### src/rtl/zbus_tracer.sv
// zbus_tracer: classifies Z80 bus cycles, filters them by type and address window,
// and queues {type, addr, data, ts} entries in a show-ahead FIFO with overflow count.
// Optional timestamp counter is built when ZTRACE_TIMESTAMP_EN is defined.
module zbus_tracer #(
    parameter int DEPTH_LOG = 4,
    parameter int TS_W      = 16
) (
    input  logic                    fclk,
    input  logic                    rst,
    input  logic                    zmreq_n,
    input  logic                    ziorq_n,
    input  logic                    zrd_n,
    input  logic                    zwr_n,
    input  logic                    zm1_n,
    input  logic                    zrfsh_n,
    input  logic [15:0]             za,
    input  logic [7:0]              zd,
    input  logic [5:0]              type_mask,
    input  logic                    win_en,
    input  logic [15:0]             win_lo,
    input  logic [15:0]             win_hi,
    input  logic                    clear,
    input  logic                    pop,
    output logic [27+TS_W-1:0]      rd_data,
    output logic                    empty,
    output logic                    full,
    output logic [DEPTH_LOG:0]      count,
    output logic [7:0]              ovf_cnt
);

    localparam int                 DEPTH    = 2**DEPTH_LOG;
    localparam logic [DEPTH_LOG:0] FULL_CNT = (DEPTH_LOG+1)'(DEPTH);
    localparam logic [DEPTH_LOG:0] CNT_ONE  = (DEPTH_LOG+1)'(1);
    localparam logic [DEPTH_LOG-1:0] PTR_ONE = DEPTH_LOG'(1);

    typedef enum logic [1:0] {IDLE, ACTIVE, COMMIT} state_t;

    state_t               state, next_state;
    logic                 cls_vld;
    logic [2:0]           cls_type;
    logic                 cap_en;
    logic                 commit;
    logic                 rst_hold;
    logic [2:0]           cap_type;
    logic [15:0]          cap_addr;
    logic [7:0]           cap_data;
    logic [TS_W-1:0]      ts_cnt;
    logic [27+TS_W-1:0]   mem [DEPTH];
    logic [DEPTH_LOG-1:0] wr_ptr, rd_ptr;
    logic                 pass, push_req, do_push, do_pop, drop;

    function automatic logic [7:0] sat_inc8(input logic [7:0] v);
        return (v == 8'hFF) ? v : v + 8'd1;
    endfunction

    // Decode the strobe combination into a cycle type; refresh is never traced
    always_comb begin
        cls_vld  = 1'b0;
        cls_type = 3'd0;
        if (zrfsh_n) begin
            if (!zmreq_n && !zrd_n && !zm1_n) begin
                cls_vld = 1'b1; cls_type = 3'd0;
            end else if (!zmreq_n && !zrd_n) begin
                cls_vld = 1'b1; cls_type = 3'd1;
            end else if (!zmreq_n && !zwr_n) begin
                cls_vld = 1'b1; cls_type = 3'd2;
            end else if (!ziorq_n && !zrd_n && zm1_n) begin
                cls_vld = 1'b1; cls_type = 3'd3;
            end else if (!ziorq_n && !zwr_n) begin
                cls_vld = 1'b1; cls_type = 3'd4;
            end else if (!ziorq_n && !zm1_n) begin
                cls_vld = 1'b1; cls_type = 3'd5;
            end
        end
    end

    // FSM state register
    always_ff @(posedge fclk) begin
        if (rst) state <= IDLE;
        else     state <= next_state;
    end

    // FSM next state and capture/commit strobes
    always_comb begin
        next_state = state;
        cap_en     = 1'b0;
        commit     = 1'b0;
        unique case (state)
            IDLE: begin
                if (cls_vld && !rst_hold) begin
                    next_state = ACTIVE;
                    cap_en     = 1'b1;
                end
            end
            ACTIVE: begin
                if (cls_vld) cap_en = 1'b1;
                else         next_state = COMMIT;
            end
            COMMIT: begin
                commit     = 1'b1;
                next_state = IDLE;
            end
            default: next_state = IDLE;
        endcase
    end

    // After reset, ignore a bus cycle that was already in progress until strobes go idle
    always_ff @(posedge fclk) begin
        if (rst)           rst_hold <= 1'b1;
        else if (!cls_vld) rst_hold <= 1'b0;
    end

    // Capture registers track the bus while the cycle lasts; last sample wins
    always_ff @(posedge fclk) begin
        if (cap_en) begin
            cap_type <= cls_type;
            cap_addr <= za;
            cap_data <= zd;
        end
    end

`ifdef ZTRACE_TIMESTAMP_EN
    // Free-running timestamp, wraps naturally
    always_ff @(posedge fclk) begin
        if (rst) ts_cnt <= '0;
        else     ts_cnt <= ts_cnt + TS_W'(1);
    end
`else
    assign ts_cnt = '0;
`endif

    assign pass     = type_mask[cap_type] &&
                      (!win_en || ((cap_addr >= win_lo) && (cap_addr <= win_hi)));
    assign push_req = commit && pass && !clear;
    assign do_pop   = pop && !empty && !clear;
    assign do_push  = push_req && (!full || do_pop);
    assign drop     = push_req && full && !do_pop;

    // FIFO storage; data path carries no reset
    always_ff @(posedge fclk) begin
        if (do_push) mem[wr_ptr] <= {cap_type, cap_addr, cap_data, ts_cnt};
    end

    // FIFO pointers, occupancy and overflow counter
    always_ff @(posedge fclk) begin
        if (rst || clear) begin
            wr_ptr  <= '0;
            rd_ptr  <= '0;
            count   <= '0;
            ovf_cnt <= 8'd0;
        end else begin
            if (do_push) wr_ptr <= wr_ptr + PTR_ONE;
            if (do_pop)  rd_ptr <= rd_ptr + PTR_ONE;
            if (do_push && !do_pop)      count <= count + CNT_ONE;
            else if (do_pop && !do_push) count <= count - CNT_ONE;
            if (drop) ovf_cnt <= sat_inc8(ovf_cnt);
        end
    end

    assign rd_data = mem[rd_ptr];
    assign empty   = (count == '0);
    assign full    = (count == FULL_CNT);

endmodule

### config.mk
export PLATFORM = asap7
export DESIGN_NAME = zbus_tracer
export DESIGN_NICKNAME = d
export VERILOG_FILES = /design/src/rtl/zbus_tracer.sv
export SDC_FILE = /design/constraint.sdc
export NUM_CORES = 1
export LEC_CHECK = 0
export ABC_AREA = 1
export BUFFER_PORTS_ARGS = -buffer_cell BUFx2_ASAP7_75t_R
export CAP_MARGIN = 25
export CORE_MARGIN = 1.5
export CORE_UTILIZATION = 35
export CORNER = TC
export CTS_CLUSTER_SIZE = 24
export DETAILED_ROUTE_END_ITERATION = 6
export SLEW_MARGIN = 30
export SYNTH_ARGS = -nofsm -noshare
export SYNTH_HDL_FRONTEND = slang
export SYNTH_SLANG_ARGS = --single-unit
export TNS_END_PERCENT = 30
### constraint.sdc
# times in ps, capacitances in fF
create_clock -name fclk -period 1280 [get_ports fclk]
set_input_delay 128 -clock fclk [delete_from_list [all_inputs] [get_ports fclk]]
set_output_delay 128 -clock fclk [all_outputs]
set_load 0.5 [all_outputs]
; After elaboration in Yosys (flattened, before gate mapping)
; Memory sizes are Yosys's and may differ from the RTL's. A register that Yosys moved wholly into a read port is not among the register bits.
; Index checks and enable logic that the tools add are counted.
[word_totals]
register_bits = 51
ramBits = 432
output_inout_bits = 58
word_cells = 97
memories = 1
[memory_table]
columns = name, words, width, rd, rd_ports_with_merged_regs, wr, line
row1 = mem, 16, 27, 1, 1, 1, 48  ; logic [27+TS_W-1:0] mem [DEPTH];
[classes]
n_addsub = 5
order_cmp = 3
n_eq_ne = 6
n_mux = 27
bitwise_logic = 2
n_reduce_logical = 42
[ops]
columns = operator, n
row1 = 1-bit logical AND, 19
row2 = 16-bit greater-or-equal comparator, 1
row3 = 16-bit <= comparator, 1
row4 = 1-bit two-way mux, 14
row5 = 1-bit zero test, 12
row6 = 5-bit two-way mux, 2
row7 = 4-bit by 1-bit adder with 4-bit output (second input constant), 2
row8 = 8-bit by 1-bit adder with 8-bit output (second input constant), 1
row9 = 8-bit equality test (second input constant), 1
row10 = 2-bit two-way mux, 4
row11 = 4-bit two-way mux, 2
row12 = 3-bit two-way mux, 2
row13 = 5-bit by 1-bit adder with 5-bit output (second input constant), 1
row14 = 5-bit equality test (second input constant), 1
row15 = 5-bit zero test, 1
row16 = 5-bit OR reduction, 1
row17 = 5-bit by 1-bit subtractor with 5-bit output (second input constant), 1
row18 = 3-bit by 4-bit < comparator with 1-bit output (second input constant), 1
row19 = 2-bit inequality test (second input constant), 2
row20 = 2-bit case mux with 2 select lines, 1
row21 = 2-bit AND reduction, 2
row22 = 1-bit binary-select mux with 3-bit select, 1
row23 = 1-bit logical OR, 3
row24 = 3-bit OR reduction, 1
row25 = 7 further kinds, 8

; Depth between registers and ports, before layout
; Gate-level depths: netlist (run 1).
[depth]
ltp_word = 12
ltp_mapped = 19

; Least setup slack after synthesis (run 1)
; OpenSTA, ideal clock, no wires.
[synth_path]
path_kind = input to register
from = in win_lo[11]
to = reg count[4]
setup_time_ps = 20.6
t_arrival_ps = 460.5
required_time_ps = 1259.4
slack_ps = 798.9
cell_stages = 18
path_buffers = 0
cell_sequence = XNOR2x2 > NOR2x1 > AND2x2 > INVx1 > NOR2x1 > NAND2x1 > NAND2x1 > OAI21x1 > AOI21x1 > NAND3x1 > INVx1 > FAx1 > INVx1 > OAI21x1 > NAND2x1 > OAI21x1 > AND2x2 > NOR2x1
[synth_via]
elab_chain_cells = 10
[synth_lines]
columns = item, line
row1 = start: declaration, 20  ; input logic [15:0] win_lo,
row2 = 16-bit greater-or-equal comparator *, 133  ; (!win_en || ((cap_addr >= win_lo) && (cap_addr <= win_hi)));
row3 = 1-bit logical AND *, 133
row4 = 1-bit logical OR *, 133
row5 = 1-bit logical AND *, 132  ; assign pass = type_mask[cap_type] &&
row6 = 1-bit logical AND * (2 in a row), 134  ; assign push_req = commit && pass && !clear;
row7 = 1-bit logical AND *, 136  ; assign do_push = push_req && (!full || do_pop);
row8 = 1-bit zero test, 155  ; else if (do_pop && !do_push) count <= count - CNT_ONE;
row9 = 1-bit logical AND, 155
row10 = 2-bit nonzero test (no line), --
row11 = end signal: assignment, 154  ; if (do_push && !do_pop) count <= count + CNT_ONE;
row12 = end signal: assignment, 155
row13 = end: declaration, 27  ; output logic [DEPTH_LOG:0] count,
; Every way passes the cells marked *; elsewhere a longest branch is shown, timed or not.
; A chain may end at the register's enable or synchronous reset.

==> results of run 1 <==
cell families after synthesis:
family	count (synthesis)	synth area share, %
and+or+nand+nor	733	19.3
other	1	0.0129
buffers and inverters	341	7.14
adders and majority gates	3	0.137
AOI/OAI and AO/OA	1039	30.1
DFF	487	41.8
xor gates and xnor gates	31	1.47
synthesized netlist by cell type, drive strengths merged:
cell type / n / area (um^2)
OR3: 82 / 7.17
AOI21: 174 / 20.3
FA: 1 / 0.204
XNOR2: 18 / 2.92
OA211: 2 / 0.233
MAJ: 2 / 0.262
TIELO: 1 / 0.0437
NAND3: 9 / 1.57
XOR2: 13 / 2.08
NOR3: 1 / 0.160
AOI211: 1 / 0.175
AO32: 27 / 3.15
AND2: 29 / 2.54
INV: 95 / 4.30
AND3: 39 / 3.41
NOR2: 373 / 33.0
AND4: 3 / 0.306
OAI21: 132 / 15.4
OA21: 82 / 8.37
OR2: 7 / 0.612
DFFHQN: 487 / 142
AO21: 620 / 54.2
NAND2: 190 / 16.9
BUF: 246 / 19.9
OA22: 1 / 0.146
metrics by stage:
step           utilization [%]  instances  area, um^2  hold WS (ps)  power [W]
3_3_place_gp              35.4       2830         339          50.8   0.000648
4_1_cts                   37.1       2893         355          41.1   0.000994
6_report                  37.8       2914         362          46.1   0.000989
5_1_grt                   37.8       2914         362          38.0    0.00101
3_5_place_dp              35.8       2841         343          50.9   0.000650
2_1_floorplan                -       2650         340          49.4   0.000628
metal layers:
layer / GRT usage [%] / up-vias / part of all wire [%]
M1: - / 8740 / -
M2: 19.6 / 12600 / 42
M3: 15.9 / 1129 / 47
M4: 2.17 / 112 / 9.3
M5: 0.812 / 0 / 1.4
M6: 0 / 0 / 0
M7: 0 / - / 0
layout make-up:
cell class | count | area [um^2]
Clock buffer | 45 | 11.6
Clock inverter | 7 | 0.627
Fill cell | 4392 | 596
Inverter | 95 | 4.39
Multi-Input combinational cell | 1806 | 173
Sequential cell | 487 | 142
Tap cell | 286 | 8.34
Tie cell | 16 | 0.700
Timing Repair Buffer | 172 | 20.9
sequential cells by signal, summed over array words and instances, names as in the netlist, 3 cells and up, named ones only:
register,cells
cap_type,3
mem,432
cap_addr,16
rd_ptr,4
wr_ptr,4
cap_data,8
count,5
ovf_cnt,8
critical path, delay by kind of cell, from the launching register on:
kind	cells	cell delay, ps
buffers and inverters	3	222
DFF	1	120
AOI/OAI and AO/OA	3	94
and+or+nand+nor	2	39
power by group:
part / internal, W / switching (W) / leakage (nW)
clock network: 0.000192 / 0.000164 / 18.7
registers: 0.000473 / 0.0000238 / 104
logic: 0.0000605 / 0.0000760 / 246
total: 0.000725 / 0.000263 / 369
worst paths after layout:
check              startpoint           to  cells past startpoint
setup reg to reg  cap_type[1]  mem[12][13]                     12
setup / recovery     register  rd_data[31]                      8
hold / removal          za[2]  cap_addr[2]                      2
hold reg to reg     mem[3][5]    mem[3][5]                      1
==> results by group, run 1 <==
Die
  • Ports placed on the boundary: 131
  • Die Outline Area: 1170 um^2
  • Starting density of the core: 35.4%
  • Number of rows in the core area: 114
  • Core Area: 957 um^2
  • Overall die width: 34.1 um
  • Height of the die: 34.1 um

Cells and area
  • Number of nets in the final layout: 2680
  • Inserted Diodes: 0
  • Most common cell after layout, fill and taps aside: AO21x1_ASAP7_75t_R
  • Area growth from synthesis to final layout: 6.59%
  • Most frequent cells in the layout: AO21x1_ASAP7_75t_R, DFFHQNx1_ASAP7_75t_R, NOR2x1_ASAP7_75t_R
  • Share of post-route cells with drive strength above 1: 15.3%

Global route
  • Global-route wire length before repair: 11.8 mm
  • Number of global-route vias before repair: 20600
  • Largest net degree at the start of global routing: 132
  • Global-route usage over all layers: 7.94%
  • Total grt overflow: 0

Synthesis
  • Syn. warnings: 1
  • Cell area after synthesis: 339 um^2
  • Post-synthesis sequential element count: 487
  • Post-synthesis sequential area ratio: 41.8%
  • Mean instance size in the synthesized netlist: 0.129 um^2
  • Distinct cell type count of the synthesized netlist: 35
  • Cells after Synth: 2635

Setup path
  • Worst Path Max Fanout: 68
  • Required time of the critical path: 1152 ps
  • CP Capture Type: output port
  • Cell type with the highest occurrence count on the critical path: AO21x1_ASAP7_75t_R
  • Critical path's largest stage delay: 120 ps
  • Cell-by-cell trace of the critical path: INVx3, BUFx3, AO21x1, AO21x1, AND3x1, NOR2x1, AO32x1, BUFx2
  • Data arrival time of the critical path: 617 ps
  • Category of the most critical setup path: reg2out
  • Startpoint type of the worst setup path: register
  • Setup slack, reg-to-reg: 668 ps
  • Critical-path top delay cell: DFFHQNx3_ASAP7_75t_R

Place
  • Place WS: 620 ps
  • Detailed Place HPWL: 4.74 mm
  • Number of buffers inserted by port buffering: 114
  • Final weighted congestion of routability-driven global placement: 0.541

STA
  • Setup TNS: 0 ps
  • Total count of hold-check failures in the final report: 0
  • Ratio of final minimum period to clock period: 58.2%
  • Crit path time final: 745 ps
  • Max-slew violations: 0
  • Unrepaired setup endpoints after global routing: false
  • Clock skew: 11.9 ps
  • Number of endpoints failing setup at the final stage: 0
  • FMAX: 1.34 GHz
  • Final worst slack: 535 ps
  • Tightest Pin Transition: 247 ps
  • Relative slew slack: 22.8%

CTS
  • H-tree lvl count: 1
  • TritonCTS clock tree: done
  • Total CTS buffers: 28
  • Clk Latency, worst-skew pair: 102 ps
  • Root buffer cell: BUFx8_ASAP7_75t_R
  • CTS Buffer Depth: 3
  • CTS clk-pin slew, worst paths: 18 ps
  • CTS Hold Buffers Added: 0
  • Clk sinks: 487
  • Count of buffers added by post-CTS timing repair for setup: 0
  • Number of instances resized during post-cts repair: 0

Detailed routing
  • Count of nets left with antenna violations after detail routing: 0
  • Starting DRC count in detailed routing: 413
  • Wire length the detailed router placed on M2: 3.33 mm
  • Total Wirelength: 7.88 mm
  • M3 wirelength from detailed routing: 3.71 mm
  • Number of search-and-repair iterations in the first detailed-routing pass: 4
  • Routed via count: 22600
  • Sum of M4 wire segment lengths after detailed routing: 733 um
  • Routed length per placed instance: 2.70 um
  • Post-DR vias/cell: 7.75
  • # DRC: 0

Power and ir drop
  • Leak: 369 nW
  • Peak VDD IR: 1.22 mV
  • Power per cell area: 2730 nW/um^2

Outcome
  • Result of the run: finished, final reports clean

Run
  • Max-capacitance violation count: 0

Worst hold path
  • Class of the tightest hold or removal check: in2reg
(Power assumes the default switching activity.)
==> inputs of run 2 (changes only) <==
- clock period: 1280 -> 690 ps (I/O delays scaled with it)
==> results by group, run 2 (synthesized netlist as in run 1, its figures left out) <==
Outcome
  • Result of the run: finished, final reports clean

Cells and area
  • Sequential Area: 142 um^2
  • Most frequent cells in the layout: AO21x1_ASAP7_75t_R, DFFHQNx1_ASAP7_75t_R, NOR2x1_ASAP7_75t_R
  • Share of post-route cells with drive strength above 1: 16.2%
  • Number of flip-flops in the largest register: 432
  • Largest register by flop count: mem
  • Largest registers in the final layout: mem: 432 flops, cap_addr: 16 flops
  • Fraction of the core area covered by cells at the end of the flow: 37.5%
  • Multi-input gate area in the final layout: 173 um^2
  • Filler cell count: 4326
  • Inserted Diodes: 0
  • Area growth from synthesis to final layout: 5.78%
  • Most common cell after layout, fill and taps aside: AO21x1_ASAP7_75t_R
  • Number of nets in the final layout: 2711

Power and ir drop
  • Sw Pwr: 0.000495 W
  • Switching share of total power: 27.5%
  • Leak: 353 nW
  • Power Internal: 0.00131 W
  • Peak VDD IR: 2.29 mV
  • Logic pwr share: 14.8%
  • Power per cell area: 5020 nW/um^2
  • Flop pwr share: 50.8%
  • Clock power frac: 34.4%

Die
  • Height of the die: 34.1 um
  • Core Area: 957 um^2
  • Ports placed on the boundary: 131
  • Overall die width: 34.1 um
  • Die Outline Area: 1170 um^2
  • Number of rows in the core area: 114
  • Starting density of the core: 35.4%

Worst hold path
  • Launch instance of the worst min-delay path: za[12]
  • Class of the tightest hold or removal check: in2reg
  • Worst Hold Depth: 3
  • WHS Endpoint: cap_addr[12]

Global route
  • Number of global-route vias before repair: 20300
  • Global-route usage over all layers: 7.85%
  • Global-route wire length before repair: 11.7 mm
  • Total grt overflow: 0
  • Largest net degree at the start of global routing: 118

Place
  • Place WS: 142 ps
  • Detailed Place HPWL: 5.05 mm
  • Number of buffers inserted by port buffering: 114
  • Final weighted congestion of routability-driven global placement: 0.547

Setup path
  • Required time of the critical path: 621 ps
  • Setup slack, reg-to-reg: 133 ps
  • Worst reg2reg path endpoint: mem[2][22]
  • CP Capture Type: output port
  • Data arrival time of the critical path: 576 ps
  • Worst Path Max Fanout: 52
  • Startpoint type of the worst setup path: register
  • Category of the most critical setup path: reg2out
  • Worst flop-to-flop path startpoint: cap_addr[3]
  • Worst-case reg-to-reg path depth: 13

CTS
  • Number of instances resized during post-cts repair: 0
  • Total CTS buffers: 27
  • Clk sinks: 487
  • H-tree lvl count: 1
  • CTS clk-pin slew, worst paths: 19 ps
  • TritonCTS clock tree: done
  • Clk Latency, worst-skew pair: 103 ps
  • CTS Buffer Depth: 3
  • Root buffer cell: BUFx8_ASAP7_75t_R

STA
  • Clock skew: 12.3 ps
  • Ratio of final minimum period to clock period: 93.4%
  • Unrepaired setup endpoints after global routing: false
  • Max-slew violations: 0
  • FMAX: 1.55 GHz
  • Final worst slack: 45.5 ps
  • Crit path time final: 645 ps
  • Setup TNS: 0 ps
  • Total count of hold-check failures in the final report: 0
  • Relative slew slack: 37.4%
  • Number of endpoints failing setup at the final stage: 0
  • Tightest Pin Transition: 200 ps

Detailed routing
  • Routed via count: 22800
  • Number of search-and-repair iterations in the first detailed-routing pass: 4
  • # DRC: 0
  • Count of nets left with antenna violations after detail routing: 0
  • Routed length per placed instance: 2.66 um
  • Post-DR vias/cell: 7.74
  • Total Wirelength: 7.84 mm
  • Starting DRC count in detailed routing: 438

Run
  • Max-capacitance violation count: 0
## run 2: changes by cell type in the layout (fill, tap and decap cells not counted), sizes merged
cell | before | now
INV | 102 | 101
BUF | 217 | 245
CKINVDC | 0 | 2
## run 2: how the worst max path moves through the flow
stage                     slack (ps)  cells after the start    startpoint           to
after floorplan                  260                     19  cap_addr[11]     count[4]
after global placement           154                     13   cap_addr[3]   mem[2][20]
after detailed placement         142                     13   cap_addr[3]   mem[2][20]
after CTS                         99                      8      register  rd_data[42]
after global routing              47                      9      register  rd_data[40]
final                             45                      9      register  rd_data[37]
## run 2: layout make-up
| cell class | count | share of cell area [%] |
|---|---|---|
| Tie cell | 16 | 0.195 |
| Timing Repair Buffer | 204 | 5.24 |
| Clock buffer | 41 | 2.86 |
| Tap cell | 286 | 2.32 |
| Clock inverter | 8 | 0.366 |
| Sequential cell | 487 | 39.6 |
| Multi-Input combinational cell | 1806 | 48.2 |
| Inverter | 95 | 1.22 |
## run 2: layer usage
layer	vias up	global-route usage [%]	wire length, um
M5	0	0.795	97
M6	0	0	0
M7	-	0	0
M2	12700	19.9	3330
M4	104	2.02	747
M1	8800	-	-
M3	1162	15.4	3660
## run 2: timing repair
item                      in CTS  in global routing
hold buffers                  33                  4
setup buffers                  0                  0
hold endpoints to repair      27                  4
## run 2: power groups by stage
stage               Clock, W  Combinational (W)  Sequential (W)
finish              0.000619           0.000267        0.000915
global route        0.000648           0.000282        0.000916
detailed placement         0           0.000266        0.000945
CTS                 0.000624           0.000269        0.000917
global placement           0           0.000264        0.000944
floorplan                  0           0.000244        0.000921
## run 2: worst max-delay path, cell delays in order (launching register included)
cell and delay (ps):
DFFHQNx3_ASAP7_75t_R 108, BUFx6f_ASAP7_75t_R 46, BUFx24_ASAP7_75t_R 35, BUFx24_ASAP7_75t_R 58
AO21x1_ASAP7_75t_R 35, AO21x1_ASAP7_75t_R 24, NAND2x1_ASAP7_75t_R 15, OA21x2_ASAP7_75t_R 22
AO32x1_ASAP7_75t_R 27, BUFx2_ASAP7_75t_R 23
## run 2: metrics by stage
| stage | cells | total power, W | hold WS [ps] | area, um^2 |
|---|---|---|---|---|
| finish | 2943 | 0.00180 | 6.08 | 359 |
| detailed placement | 2853 | 0.00121 | 51.1 | 343 |
| global placement | 2843 | 0.00121 | 50.7 | 341 |
| global route | 2943 | 0.00185 | 0.0437 | 359 |
| floorplan | 2650 | 0.00117 | 49.4 | 340 |
| CTS | 2935 | 0.00181 | 0.204 | 357 |
==> inputs of run 3 (changes only) <==
- ABC_AREA: 1 -> not set
- BUFFER_PORTS_ARGS: -buffer_cell BUFx2_ASAP7_75t_R -> not set
- CTS_BUF_LIST: not set -> BUFx16f_ASAP7_75t_R
- DONT_BUFFER_PORTS: not set -> 1
==> results by group, run 3 <==
STA
  • FMAX: 1.69 GHz
  • Unrepaired setup endpoints after global routing: false
  • Relative slew slack: 35.2%
  • Tightest Pin Transition: 207 ps
  • Max-slew violations: 0
  • Setup TNS: 0 ps
  • Crit path time final: 591 ps
  • Ratio of final minimum period to clock period: 85.6%
  • Number of endpoints failing setup at the final stage: 0
  • Clock skew: 12.4 ps
  • Total count of hold-check failures in the final report: 0

CTS
  • Count of buffers added by post-CTS timing repair for setup: 0
  • Clk sinks: 487
  • H-tree lvl count: 1
  • CTS clk-pin slew, worst paths: 16 ps
  • CTS Hold Buffers Added: 53
  • Root buffer cell: BUFx16f_ASAP7_75t_R
  • CTS Buffer Depth: 3
  • Number of instances resized during post-cts repair: 0
  • Total CTS buffers: 29
  • TritonCTS clock tree: done
  • Clk Latency, worst-skew pair: 86 ps

Power and ir drop
  • Leak: 394 nW
  • Peak VDD IR: 2.44 mV
  • Power per cell area: 4900 nW/um^2

Setup path
  • Cell type with the highest occurrence count on the critical path: BUFx6f_ASAP7_75t_R
  • Worst flop-to-flop path startpoint: cap_addr[5]
  • Startpoint type of the worst setup path: register
  • Category of the most critical setup path: reg2out
  • Critical-path top delay cell: DFFHQNx3_ASAP7_75t_R
  • Data arrival time of the critical path: 522 ps
  • Critical path's largest stage delay: 109 ps
  • Worst Path Buf+Inv: 2
  • CP Capture Type: output port
  • Worst Path Max Fanout: 73
  • Cell-by-cell trace of the critical path: BUFx6f, BUFx6f, OA211x2, OR3x1, AND3x1, AO21x1
  • Required time of the critical path: 621 ps
  • Kind of cell with the highest combined delay on the critical path: buffers and inverters

Synthesis
  • Distinct cell type count of the synthesized netlist: 41
  • Post-synthesis async set-or-reset flop share: 0%
  • Cells after Synth: 2744
  • Primary FF master, synth: DFFHQNx1_ASAP7_75t_R
  • Syn. warnings: 1
  • Top cell type's share of synthesized area: 40.5%
  • Post-synthesis sequential element count: 487
  • Cell area after synthesis: 350 um^2
  • Top cell types by occurrence after synthesis: DFFHQNx1_ASAP7_75t_R, NAND2x1_ASAP7_75t_R, AND2x2_ASAP7_75t_R
  • Library cell with the highest instance count after synthesis: DFFHQNx1_ASAP7_75t_R
  • Largest area contributor in the netlist: DFFHQNx1_ASAP7_75t_R
  • Post-synthesis sequential area ratio: 40.5%
  • Mean instance size in the synthesized netlist: 0.128 um^2
  • Top cells by area, synth: DFFHQNx1_ASAP7_75t_R, NAND2x1_ASAP7_75t_R, AOI21x1_ASAP7_75t_R

Cells and area
  • Inserted Diodes: 0
  • Number of nets in the final layout: 2731
  • Area growth from synthesis to final layout: 3.74%
  • Largest registers in the final layout: mem: 432 flops, cap_addr: 16 flops
  • Largest register by flop count: mem
  • Number of flip-flops in the largest register: 432
  • Most frequent cells in the layout: DFFHQNx1_ASAP7_75t_R, NAND2x1_ASAP7_75t_R, AND2x2_ASAP7_75t_R
  • Number of standard cells in the final layout excluding fillers: 2970
  • Share of post-route cells with drive strength above 1: 34.9%
  • Final Cell Area: 363 um^2
  • Most common cell after layout, fill and taps aside: DFFHQNx1_ASAP7_75t_R

Detailed routing
  • Count of nets left with antenna violations after detail routing: 0
  • Starting DRC count in detailed routing: 388
  • Number of search-and-repair iterations in the first detailed-routing pass: 4
  • Routed via count: 23500
  • # DRC: 0
  • Post-DR vias/cell: 7.91
  • Routed length per placed instance: 2.74 um
  • Total Wirelength: 8.13 mm

Place
  • Final weighted congestion of routability-driven global placement: 0.544
  • Detailed Place HPWL: 4.98 mm
  • Area post-placement: 345 um^2
  • # placed instances: 2852
  • Number of buffers inserted by port buffering: 0

Global route
  • Largest net degree at the start of global routing: 163
  • Global-route usage over all layers: 7.93%
  • Number of global-route vias before repair: 21200
  • Global route hottest layer: M2
  • Global-route wire length before repair: 12.1 mm
  • Routing usage on M4: 2.10%
  • Grt M2 use: 19.9%
  • Routing usage on M3: 15.7%
  • Total grt overflow: 0

Die
  • Ports placed on the boundary: 131
  • Starting density of the core: 35.4%
  • Overall die width: 34.6 um
  • Core Area: 989 um^2
  • Height of the die: 34.6 um
  • Die Outline Area: 1200 um^2
  • Number of rows in the core area: 116

Worst hold path
  • Class of the tightest hold or removal check: in2reg
  • Launch instance of the worst min-delay path: zrfsh_n

Run
  • Max-capacitance violation count: 0

Outcome
  • Result of the run: finished, final reports clean
==> run 3: tightest hold or removal path: stages <==
cell	delay (ps)
OA21x2_ASAP7_75t_R	17
OR4x1_ASAP7_75t_R	16
INVx1_ASAP7_75t_R	6
==> run 3: layout make-up <==
| type | instances | area (um^2) |
|---|---|---|
| clock buffer | 31 | 9.94 |
| clock inverter | 22 | 1.87 |
| fill | 4532 | 626 |
| inverter | 226 | 9.94 |
| multi-input combinational | 1770 | 177 |
| sequential | 487 | 142 |
| tap | 291 | 8.49 |
| tie | 16 | 0.700 |
| timing repair buffer | 127 | 13.2 |
==> run 3: cell families after synthesis <==
family	Yosys count	share of synthesized area [%]
xor gates and xnor gates	25	1.19
other	1	0.0125
AOI/OAI and AO/OA	810	25.5
buffers and inverters	486	8.87
and+or+nand+nor	927	23.6
adders and majority gates	8	0.321
DFF	487	40.5
==> run 3: where the power goes <==
group | total (W) | switching (W) | internal, W | leakage, nW
Clock | 0.000631 | 0.000312 | 0.000319 | 17.4
Combinational | 0.000236 | 0.000127 | 0.000109 | 271
Sequential | 0.000913 | 0.0000387 | 0.000874 | 106
==> run 3: final timing paths <==
kind                 endpoint  slack, ps  cells after the start
hold / removal       state[1]         10                      3
hold reg to reg    mem[0][23]         55                      1
setup reg to reg   mem[8][20]        124                     11
setup / recovery  rd_data[29]         99                      6
==> run 3: stage by stage <==
| step | worst slack [ps] | hold slack (ps) | total power, W | utilization, % |
|---|---|---|---|---|
| floorplan | 257 | 52.2 | 0.00113 | - |
| global placement | 129 | 53.8 | 0.00115 | 34.8 |
| detailed placement | 135 | 55.0 | 0.00116 | 34.9 |
| CTS | 112 | 0.686 | 0.00178 | 36.5 |
| global route | 94.8 | 6.25 | 0.00182 | 36.7 |
| finish | 99.1 | 10.4 | 0.00178 | 36.7 |
==> run 3: routing by layer <==
| metal | routed length [um] | up-vias |
|---|---|---|
| M7 | 0 | - |
| M6 | 0 | 0 |
| M5 | 112 | 0 |
| M4 | 848 | 108 |
| M3 | 3780 | 1305 |
| M2 | 3390 | 13200 |
| M1 | - | 8846 |
